===== src/rtl/dram_dqs_wr_seq_if.sv =====
// Write-command handshake between the controller write scheduler and the DQS write sequencer.
interface dram_dqs_wr_seq_if #(
  parameter int unsigned WL_W = 4
);
  logic            wr_cmd_valid;
  logic            wr_cmd_bl8;
  logic [WL_W-1:0] wl_cfg;
  logic            wr_cmd_ready;

  modport master (
    output wr_cmd_valid,
    output wr_cmd_bl8,
    output wl_cfg,
    input  wr_cmd_ready
  );

  modport slave (
    input  wr_cmd_valid,
    input  wr_cmd_bl8,
    input  wl_cfg,
    output wr_cmd_ready
  );
endinterface


===== src/rtl/dram_dqs_wr_seq.sv =====
// Write-DQS sequencer for one DRAM byte lane: turns accepted write commands into the
// preamble/burst/postamble drive-enable and drive-data pattern for the DQS pad flops.
module dram_dqs_wr_seq #(
  parameter int unsigned WL_W    = 4,
  parameter int unsigned MAX_OUT = 2
) (
  input  logic             clk,
  input  logic             rst_l,
  dram_dqs_wr_seq_if.slave cmd,
  input  logic             channel_disabled,
  output logic             dram_io_drive_enable,
  output logic             dram_io_drive_data,
  output logic             busy,
  output logic             err_overlap
);

  localparam int unsigned      AGE_W   = WL_W + 2;
  localparam int unsigned      CMP_W   = AGE_W + 1;
  localparam int unsigned      CNT_W   = $clog2(MAX_OUT + 1);
  localparam logic [AGE_W-1:0] AGE_MAX = '1;
  localparam logic [WL_W-1:0]  WL_MIN  = WL_W'(2);

  logic [MAX_OUT-1:0] slot_vld_q, slot_vld_d;
  logic [MAX_OUT-1:0] slot_bl8_q, slot_bl8_d;
  logic [WL_W-1:0]    slot_wl_q  [MAX_OUT];
  logic [WL_W-1:0]    slot_wl_d  [MAX_OUT];
  logic [AGE_W-1:0]   slot_age_q [MAX_OUT];
  logic [AGE_W-1:0]   slot_age_d [MAX_OUT];

  logic [CMP_W-1:0]   slot_wl_x  [MAX_OUT];
  logic [CMP_W-1:0]   slot_b_x   [MAX_OUT];
  logic [CMP_W-1:0]   slot_age_x [MAX_OUT];

  logic               en_q, en_d;
  logic               data_q, data_d;
  logic               busy_q, busy_d;
  logic               err_pend_q, err_pend_d;
  logic               err_q, err_d;

  logic [CNT_W-1:0]   out_cnt_c;
  logic [WL_W-1:0]    new_wl_c;
  logic [CMP_W-1:0]   new_wl_x;
  logic [CMP_W-1:0]   new_b_x;
  logic               accept_c;
  logic               overlap_c;
  logic               placed_c;

  // Slot age counts edges since accept, so age == wl marks the preamble edge.
  for (genvar g = 0; g < MAX_OUT; g++) begin : g_slot_ext
    assign slot_wl_x[g]  = CMP_W'(slot_wl_q[g]);
    assign slot_b_x[g]   = slot_bl8_q[g] ? CMP_W'(4) : CMP_W'(2);
    assign slot_age_x[g] = CMP_W'(slot_age_q[g]);
  end

  always_comb begin
    out_cnt_c = '0;
    for (int i = 0; i < MAX_OUT; i++) begin
      out_cnt_c = out_cnt_c + CNT_W'(slot_vld_q[i]);
    end
  end

  // Disabled channel keeps ready high so the scheduler drains into the flush.
  assign cmd.wr_cmd_ready = rst_l & (channel_disabled | (out_cnt_c < CNT_W'(MAX_OUT)));

  assign new_wl_c = (cmd.wl_cfg < WL_MIN) ? WL_MIN : cmd.wl_cfg;
  assign new_wl_x = CMP_W'(new_wl_c);
  assign new_b_x  = cmd.wr_cmd_bl8 ? CMP_W'(4) : CMP_W'(2);
  assign accept_c = cmd.wr_cmd_valid & cmd.wr_cmd_ready & ~channel_disabled;

  // Burst windows relative to this edge: new [wl+1, wl+B], slot [wl-age+1, wl-age+B].
  always_comb begin
    overlap_c = 1'b0;
    for (int i = 0; i < MAX_OUT; i++) begin
      if (slot_vld_q[i] &&
          (new_wl_x + CMP_W'(1) + slot_age_x[i] <= slot_wl_x[i] + slot_b_x[i]) &&
          (slot_wl_x[i] + CMP_W'(1) <= new_wl_x + new_b_x + slot_age_x[i])) begin
        overlap_c = 1'b1;
      end
    end
  end

  always_comb begin
    slot_vld_d = slot_vld_q;
    slot_bl8_d = slot_bl8_q;
    slot_wl_d  = slot_wl_q;
    slot_age_d = slot_age_q;
    en_d       = 1'b0;
    data_d     = 1'b0;
    busy_d     = 1'b0;
    err_pend_d = 1'b0;
    err_d      = err_pend_q;
    placed_c   = 1'b0;

    for (int i = 0; i < MAX_OUT; i++) begin
      if (slot_vld_q[i]) begin
        if ((slot_age_x[i] >= slot_wl_x[i]) &&
            (slot_age_x[i] <= slot_wl_x[i] + slot_b_x[i] + CMP_W'(1))) begin
          en_d = 1'b1;
        end
        if ((slot_age_x[i] > slot_wl_x[i]) &&
            (slot_age_x[i] <= slot_wl_x[i] + slot_b_x[i])) begin
          data_d = 1'b1;
        end
        if (slot_age_x[i] == slot_wl_x[i] + slot_b_x[i] + CMP_W'(1)) begin
          slot_vld_d[i] = 1'b0;
        end
        if (slot_age_q[i] != AGE_MAX) begin
          slot_age_d[i] = slot_age_q[i] + AGE_W'(1);
        end
      end
    end

    busy_d = (|slot_vld_q) | en_d;

    if (accept_c && overlap_c) begin
      err_pend_d = 1'b1;
    end else if (accept_c) begin
      for (int i = 0; i < MAX_OUT; i++) begin
        if (!slot_vld_q[i] && !placed_c) begin
          placed_c      = 1'b1;
          slot_vld_d[i] = 1'b1;
          slot_bl8_d[i] = cmd.wr_cmd_bl8;
          slot_wl_d[i]  = new_wl_c;
          slot_age_d[i] = AGE_W'(1);
        end
      end
    end

    // Channel off wins over everything, including a burst in progress.
    if (channel_disabled) begin
      slot_vld_d = '0;
      en_d       = 1'b0;
      data_d     = 1'b0;
      busy_d     = 1'b0;
      err_pend_d = 1'b0;
    end
  end

  always_ff @(posedge clk or negedge rst_l) begin
    if (!rst_l) begin
      slot_vld_q <= '0;
      slot_bl8_q <= '0;
      for (int i = 0; i < MAX_OUT; i++) begin
        slot_wl_q[i]  <= '0;
        slot_age_q[i] <= '0;
      end
      en_q       <= 1'b0;
      data_q     <= 1'b0;
      busy_q     <= 1'b0;
      err_pend_q <= 1'b0;
      err_q      <= 1'b0;
    end else begin
      slot_vld_q <= slot_vld_d;
      slot_bl8_q <= slot_bl8_d;
      slot_wl_q  <= slot_wl_d;
      slot_age_q <= slot_age_d;
      en_q       <= en_d;
      data_q     <= data_d;
      busy_q     <= busy_d;
      err_pend_q <= err_pend_d;
      err_q      <= err_d;
    end
  end

  assign dram_io_drive_enable = en_q;
  assign dram_io_drive_data   = data_q;
  assign busy                 = busy_q;
  assign err_overlap          = err_q;

endmodule


===== src/flat_wrapper.sv =====
// flat-port wrapper written by rule: the top's interface ports become plain ports
module dram_dqs_wr_seq_flat 
#(
  parameter int unsigned WL_W    = 4,
  parameter int unsigned MAX_OUT = 2
)
  (clk, rst_l, channel_disabled, dram_io_drive_enable, dram_io_drive_data, busy, err_overlap, cmd_wr_cmd_valid, cmd_wr_cmd_bl8, cmd_wl_cfg, cmd_wr_cmd_ready);
  dram_dqs_wr_seq_if #(.WL_W(WL_W)) cmd_i ();
  input  logic clk;
  input  logic rst_l;
  input  logic channel_disabled;
  output logic dram_io_drive_enable;
  output logic dram_io_drive_data;
  output logic busy;
  output logic err_overlap;
  input wire logic [$bits(cmd_i.wr_cmd_valid)-1:0] cmd_wr_cmd_valid;
  input wire logic [$bits(cmd_i.wr_cmd_bl8)-1:0] cmd_wr_cmd_bl8;
  input wire logic [$bits(cmd_i.wl_cfg)-1:0] cmd_wl_cfg;
  output wire logic [$bits(cmd_i.wr_cmd_ready)-1:0] cmd_wr_cmd_ready;
  assign cmd_i.wr_cmd_valid = cmd_wr_cmd_valid;
  assign cmd_i.wr_cmd_bl8 = cmd_wr_cmd_bl8;
  assign cmd_i.wl_cfg = cmd_wl_cfg;
  assign cmd_wr_cmd_ready = cmd_i.wr_cmd_ready;
  dram_dqs_wr_seq #(.WL_W(WL_W), .MAX_OUT(MAX_OUT)) u_core (.clk(clk), .rst_l(rst_l), .cmd(cmd_i), .channel_disabled(channel_disabled), .dram_io_drive_enable(dram_io_drive_enable), .dram_io_drive_data(dram_io_drive_data), .busy(busy), .err_overlap(err_overlap));
endmodule

===== config.mk =====
export PLATFORM = ihp-sg13g2
export DESIGN_NAME = dram_dqs_wr_seq_flat
export DESIGN_NICKNAME = d
export VERILOG_FILES = /design/src/rtl/dram_dqs_wr_seq_if.sv /design/src/rtl/dram_dqs_wr_seq.sv /design/src/flat_wrapper.sv
export SDC_FILE = /design/constraint.sdc
export NUM_CORES = 1
export LEC_CHECK = 0
export BUFFER_PORTS_ARGS = -buffer_cell sg13g2_buf_2
export CAP_MARGIN = 20
export CORE_ASPECT_RATIO = 1.4
export CORE_UTILIZATION = 56
export DETAILED_ROUTE_END_ITERATION = 10
export MAX_ROUTING_LAYER = Metal4
export PLACE_DENSITY = 0.73
export SYNTH_ARGS = -nofsm -noshare
export SYNTH_HDL_FRONTEND = slang
export SYNTH_SLANG_ARGS = --single-unit

===== constraint.sdc =====
create_clock -name clk -period 4.9 [get_ports clk]
set_input_delay 0.98 -clock clk [delete_from_list [all_inputs] [get_ports clk]]
set_output_delay 0.98 -clock clk [all_outputs]
set_load 0.02 [all_outputs]

==> results of run 1 <==
==> synthesized netlist by cell type (2+ instances only) <==
| cell type | number | area share |
|---|---|---|
| nor2_1 | 40 | 0.046 |
| buf_2 | 13 | 0.019 |
| o21ai_1 | 58 | 0.083 |
| xnor2_1 | 22 | 0.051 |
| nand3_1 | 23 | 0.033 |
| buf_4 | 4 | 0.0092 |
| and4_1 | 3 | 0.0069 |
| nand4_1 | 10 | 0.017 |
| nand2b_1 | 11 | 0.016 |
| inv_1 | 26 | 0.022 |
| dfrbpq_1 | 29 | 0.23 |
| mux2_1 | 15 | 0.043 |
| a21o_1 | 15 | 0.030 |
| nor2_2 | 2 | 0.0035 |
| xor2_1 | 9 | 0.021 |
| and3_1 | 5 | 0.010 |
| nand2_1 | 45 | 0.052 |
| nor3_1 | 16 | 0.023 |
| a22oi_1 | 14 | 0.024 |
| nor4_1 | 14 | 0.024 |
| buf_1 | 29 | 0.033 |
| and2_1 | 21 | 0.030 |
| nor2b_1 | 8 | 0.012 |
| or2_1 | 13 | 0.019 |
| nand3b_1 | 7 | 0.014 |
| a221oi_1 | 17 | 0.039 |
| or3_1 | 5 | 0.010 |
| a21oi_1 | 46 | 0.066 |
==> sequential cells by signal (all words and copies together), names as in the netlist <==
| name | flops |
|---|---|
| u_core.err_d | 1 |
| u_core.dram_io_drive_data | 1 |
| u_core.slot_age_q | 12 |
| u_core.dram_io_drive_enable | 1 |
| u_core.slot_bl8_q | 2 |
| u_core.err_overlap | 1 |
| u_core.slot_wl_q | 8 |
| u_core.slot_vld_q | 2 |
| u_core.busy | 1 |
==> report_power, final <==
group | internal [mW] | total (mW) | switching (mW)
combinational | 0.304 | 0.772 | 0.468
sequential | 0.409 | 0.482 | 0.0736
clock | 0.0688 | 0.126 | 0.0570
total | 0.782 | 1.38 | 0.598
==> per-layer routing <==
metal / GRT usage / part of all wire / wire length (µm) / vias to the layer above
Metal4: 0.009441 / 0.11 / 1516 / 0
Metal5: - / 0 / 0 / -
Metal2: 0.2858 / 0.53 / 7389 / 1798
Metal1: - / - / - / 1913
Metal3: 0.1224 / 0.36 / 5069 / 261
==> through the flow <==
stage                 util  worst slack, ns
finish              0.5946            1.824
global route        0.5946            1.584
CTS                 0.5946            1.857
detailed placement  0.5810            1.639
global placement    0.5810            1.672
floorplan                -            2.273
==> cell type report <==
| type | instances | area share |
|---|---|---|
| multi-input combinational | 422 | 0.6680 |
| sequential | 29 | 0.2212 |
| timing repair buffer | 55 | 0.06584 |
| inverter | 26 | 0.02204 |
| clock buffer | 9 | 0.02034 |
| clock inverter | 3 | 0.002543 |
==> worst register-to-register path: stages (launching register included) <==
cell,delay [ns]
dfrbpq_1,0.27
buf_1,0.18
buf_1,0.15
and2_1,0.11
a221oi_1,0.07
a221oi_1,0.17
xnor2_1,0.20
a22oi_1,0.12
a21o_1,0.14
o21ai_1,0.06
a221oi_1,0.30
a21oi_1,0.19
buf_1,0.21
nor3_1,0.15
==> logic make-up after synthesis <==
kind of cell    count (synthesis)
compound gates                150
xor+xnor                       31
simple gates                  226
flops                          29
mux                            15
buf+inv                        74
==> worst paths after layout <==
check / depth (start not counted) / slack, ns / to
worst max-delay path: 13 / 1.82 / u_core.slot_age_q[7]$_DFF_PN0_
worst min-delay path: 0 / 0.20 / u_core.err_overlap$_DFF_PN0_
worst max register to register: 13 / 2.45 / u_core.slot_age_q[7]$_DFF_PN0_
worst min register to register: 0 / 0.20 / u_core.err_overlap$_DFF_PN0_
max in group asynchronous: 3 / 3.37 / u_core.slot_wl_q[3]$_DFFE_PN0P_
min in group asynchronous: 1 / 0.97 / u_core.slot_age_q[10]$_DFF_PN0_
==> results.ini, run 1 <==
[status]
outcome=finished clean

[critical_path]
r2r_start=u_core.slot_age_q[1]$_DFF_PN0_
critPathBufInv=3
cp_slowest_stage_delay_ns=0.30
end_kind=flop
critPathRequiredTime_ns=4.97
cp_slowest_cell=a221oi_1
startpoint_type=input port
path_delay_family=compound AO/OA/AOI/OAI gates
crit_type=in -> reg
cp.arrival_ns=3.15
crit_path_start=cmd_wl_cfg[3]
path_cells=buf_2 -> buf_1 -> nor2b_1 -> mux2_1 -> xnor2_1 -> xnor2_1 -> a22oi_1 -> a21o_1 -> o21ai_1 -> a221oi_1 -> a21oi_1 -> buf_1 -> nor3_1
crit_fanout=8

[floorplanning]
start_util=0.5840
ios=14
dieArea_um2=20020
die_x_um=124.7
n_tap_cell=0
die_y_um=160.6
placementRows=32
coreArea_um2=10800

[synth]
syn_avg_cell_area_um2=12.01
syn_area_um2=6307
synth_comb_area_leader=simple AND/OR/NAND/NOR gates
synthesis.nets=534
synthMuxAreaShare=0.04316
synth-seq-cells=29
yosys_warnings=1
synth_compound_area_frac=0.2430
ys_seq_area_frac=0.2253
synth_xor_area_frac=0.07135
synth_top_flop_cell=dfrbpq_1
synthSimpleGateAreaFrac=0.3225
synth.distinct_cells=33
synthCells=525

[layout]
antenna_cells=0
layout-drive-gt1-share=0.04779
final_cells=544
mostFrequentLayoutCells=58 x o21ai_1, 46 x a21oi_1, 45 x nand2_1, 42 x buf_1, 40 x nor2_1
nets=552
mostFrequentLayoutCell=o21ai_1
ff_latch_area_um2=1421
design_area_um2=6421
multiInputGateArea_um2=4289
nFillCells=643
syn_to_final_growth_pct=1.812

[detailed_routing]
wl_um=13980
dr.pass1.iters=5
wl_per_cell_um=25.69
vias=3972
drt_iter0_drc=390
ant_nets=0
viasPerCell=7.301
drc=0

[sta]
finalCritPeriodShare=0.6277
setup_viol=0
timing.fmax_mhz=325.1
worst_hold_slack_ns=0.1995
tightest_slew_ns=0.3951
hold_viol=0
skew_ns=0.004509
slew_viol_final=0
grt_setup_unrepaired=false
drv_fanout=0
relSlewSlack=0.8424
final.setup.tns_ns=0
post-route-min-period_ns=3.076

[clock_network]
clkLatencyLatePin_ns=0.21
clkTransAtPathRegs_ns=0.04
postCtsSetupBuffers=0
cts_root_buf=buf_4
cts_tree=built
cts_hold_buf=0
cts_resized=0
clk_path_buf_depth=2
cts_max_level=3
cts_made_buffers=9
cts_sinks=29

[worst_hold_path]
hold_start=u_core.err_d$_DFF_PN0_
hp-class=reg -> reg

[global_routing]
grt_pass1_wl_um=22670
grt_overflow_total=0
grt_pass1_vias=3550
grt_max_degree=9
antenna_found_initial=0
grt_util_all_layers=0.1376

[place]
place_congestion=0.5809
io_buffers=13
place_inst=532
dp_hpwl_um=11420
place_area_um2=6274

[power]
leakage_nw=292.2
power_mw=1.381
power_density_nw_per_um2=215.0
vdd_drop_max_mv=2.864

[job]
max_cap_viol_count=0

(Power assumes the default switching activity.)
==> run 2, diff against run 1 <==
clock period = 3.07 ns   (was 4.9 ns; I/O delays follow)
==> run 2 against run 1 <==
Sequential power increased by 57%; combinational power increased by 61%; via count decreased by 2.8%; setup slack got worse by 1.4 ns; non-clock buffer count increased by 3; register-to-register slack got worse by 1.8 ns; cell area increased by 0.34%; global-route usage decreased by 0.38 points; critical path type unchanged.
==> results.ini, run 2 (synthesis gave the netlist of run 1 again) <==
[critical_path]
r2r_cells=12  ; -1
end_kind=flop
cp.arrival_ns=2.71  ; -0.44 ns
crit_path_start=cmd_wl_cfg[3]
crit_type=in -> reg
crit_end=u_core.slot_wl_q[6]$_DFFE_PN0P_
r2r-end=u_core.slot_wl_q[6]$_DFFE_PN0P_
critPathRequiredTime_ns=3.17  ; -1.80 ns
r2r_slack_ns=0.70  ; -1.75 ns
startpoint_type=input port
r2r_start=u_core.slot_age_q[0]$_DFF_PN0_
crit_fanout=8  ; unchanged

[sta]
final.setup.tns_ns=0  ; unchanged
finalCritPeriodShare=0.8508
grt_setup_unrepaired=false
drv_fanout=0  ; unchanged
slew_viol_final=0  ; unchanged
relSlewSlack=0.8607  ; +0.01832
setup_viol=0  ; unchanged
hold_viol=0  ; unchanged
skew_ns=0.003084  ; -0.001425 ns
post-route-min-period_ns=2.612
timing.fmax_mhz=382.9
tightest_slew_ns=0.3492  ; -0.04592 ns

[detailed_routing]
viasPerCell=7.055  ; -3.4%
drt_iter0_drc=455  ; +17%
vias=3859  ; -2.8%
wl_metal3_um=5057  ; -0.24%
dr.pass1.iters=5  ; unchanged
metal4_length_um=1594  ; +5.1%
drc=0  ; unchanged
wl_metal2_um=7083  ; -4.1%
wl_per_cell_um=25.11  ; -2.3%
ant_nets=0  ; unchanged
wl_um=13730  ; -1.7%

[worst_hold_path]
hp-class=reg -> reg

[power]
combinationalPowerShare=0.566  ; +0.007
switching_share=0.4304  ; -0.002939
p_seq_frac=0.344  ; -0.005
clock_power_share=0.089  ; -0.002
power_density_nw_per_um2=340.6  ; +58%
leakage_nw=296.9  ; +1.6%
p_int_mw=1.250  ; +60%
p_switching_mw=0.9444  ; +58%
vdd_drop_max_mv=3.068  ; +7.1%

[place]
place_congestion=0.6133  ; +5.6%
dp_hpwl_um=11290  ; -1.1%
io_buffers=13  ; unchanged

[global_routing]
grt-busiest-layer=Metal2
grt_pass1_wl_um=22070  ; -2.6%
grt_util_all_layers=0.1338  ; -0.003754
grt_overflow_total=0  ; unchanged
gr-usage-metal2=0.2771  ; -0.008733
metal4_usage=0.009913  ; +0.0004720
grt_max_degree=9  ; unchanged
grt_pass1_vias=3527  ; -0.65%
antenna_found_initial=0  ; unchanged
grt_util_metal3=0.1192  ; -0.003189

[layout]
mostFrequentLayoutCell=o21ai_1
multiInputGateArea_um2=4289  ; unchanged
largest_reg_flops=12  ; unchanged
syn_to_final_growth_pct=2.158
finish.utilization=0.5966  ; +0.002016
mostFrequentLayoutCells=58 x o21ai_1, 46 x a21oi_1, 45 x nand2_1, 45 x buf_1, 40 x nor2_1
layout-drive-gt1-share=0.04753  ; -0.0002621
ff_latch_area_um2=1421  ; unchanged
reg_top3=u_core.slot_age_q x12, u_core.slot_wl_q x8
regMostFlops=u_core.slot_age_q
nFillCells=627  ; -2.5%
nets=555  ; +0.54%
antenna_cells=0  ; unchanged

[clock_network]
cts_max_level=3  ; unchanged
cts_hold_buf=0  ; unchanged
cts_made_buffers=9  ; unchanged
cts_resized=0  ; unchanged
cts_tree=built
clkTransAtPathRegs_ns=0.04  ; about the same
clkLatencyLatePin_ns=0.21  ; about the same
postCtsSetupBuffers=0  ; unchanged
cts_sinks=29  ; unchanged
clk_path_buf_depth=2  ; unchanged
cts_root_buf=buf_4

[floorplanning]
die_x_um=124.7  ; unchanged
n_tap_cell=0  ; unchanged
dieArea_um2=20020  ; unchanged
ios=14  ; unchanged
coreArea_um2=10800  ; unchanged
start_util=0.5840  ; unchanged
die_y_um=160.6  ; unchanged
placementRows=32  ; unchanged

[status]
outcome=finished clean

[job]
max_cap_viol_count=0  ; unchanged

run 2: per-stage QoR:
stage / area [µm²] / worst slack, ns / cells / total power, mW / hold slack, ns
detailed placement: 6296 / 0.2401 / 535 / 1.978 / 0.1884
global route: 6443 / 0.2981 / 547 / 2.360 / 0.2059
global placement: 6296 / 0.2939 / 535 / 1.946 / 0.1860
CTS: 6443 / 0.4759 / 547 / 2.177 / 0.1952
finish: 6443 / 0.4581 / 547 / 2.194 / 0.1966
floorplan: 6307 / 0.8092 / 525 / 1.703 / 0.1836
run 2: how the worst min path moves through the flow:
| stage | cells after the start | slack [ns] | startpoint | end |
|---|---|---|---|---|
| detailed placement | 0 | 0.19 | u_core.err_d$_DFF_PN0_ | u_core.err_overlap$_DFF_PN0_ |
| CTS | 0 | 0.20 | u_core.err_d$_DFF_PN0_ | u_core.err_overlap$_DFF_PN0_ |
| global route | 0 | 0.21 | u_core.err_d$_DFF_PN0_ | u_core.err_overlap$_DFF_PN0_ |
| finish | 0 | 0.20 | u_core.err_d$_DFF_PN0_ | u_core.err_overlap$_DFF_PN0_ |
| global placement | 0 | 0.19 | u_core.err_d$_DFF_PN0_ | u_core.err_overlap$_DFF_PN0_ |
| floorplan | 0 | 0.18 | u_core.err_d$_DFF_PN0_ | u_core.err_overlap$_DFF_PN0_ |
run 2: per-layer routing:
layer | share of wire | up-vias
Metal2 | 0.52 | 1713
Metal4 | 0.12 | 0
Metal5 | 0 | -
Metal3 | 0.37 | 227
Metal1 | - | 1919
run 2: critical path, cell delays in order:
cell      delay, ns
buf_2          0.09
buf_1          0.22
nor2b_1        0.18
mux2_1         0.21
xnor2_1        0.13
xnor2_1        0.20
a22oi_1        0.12
a21o_1         0.14
o21ai_1        0.04
a221oi_1       0.13
a21oi_1        0.18
buf_1          0.25
mux2_1         0.21
run 2: power groups by stage:
stage | Combinational, mW | Sequential, mW | Clock, mW
4_1_cts | 1.22 | 0.753 | 0.199
3_5_place_dp | 1.22 | 0.758 | 0
5_1_grt | 1.37 | 0.767 | 0.219
3_3_place_gp | 1.19 | 0.757 | 0
2_1_floorplan | 1.02 | 0.682 | 0
6_report | 1.24 | 0.755 | 0.196
run 2: layout make-up:
| type | instances | share of cell area |
|---|---|---|
| multi-input cells | 422 | 0.6657 |
| repair buffers | 58 | 0.06899 |
| clock inverters | 3 | 0.002534 |
| flip-flops and latches | 29 | 0.2205 |
| clock buffers | 9 | 0.02028 |
| inverters | 26 | 0.02197 |
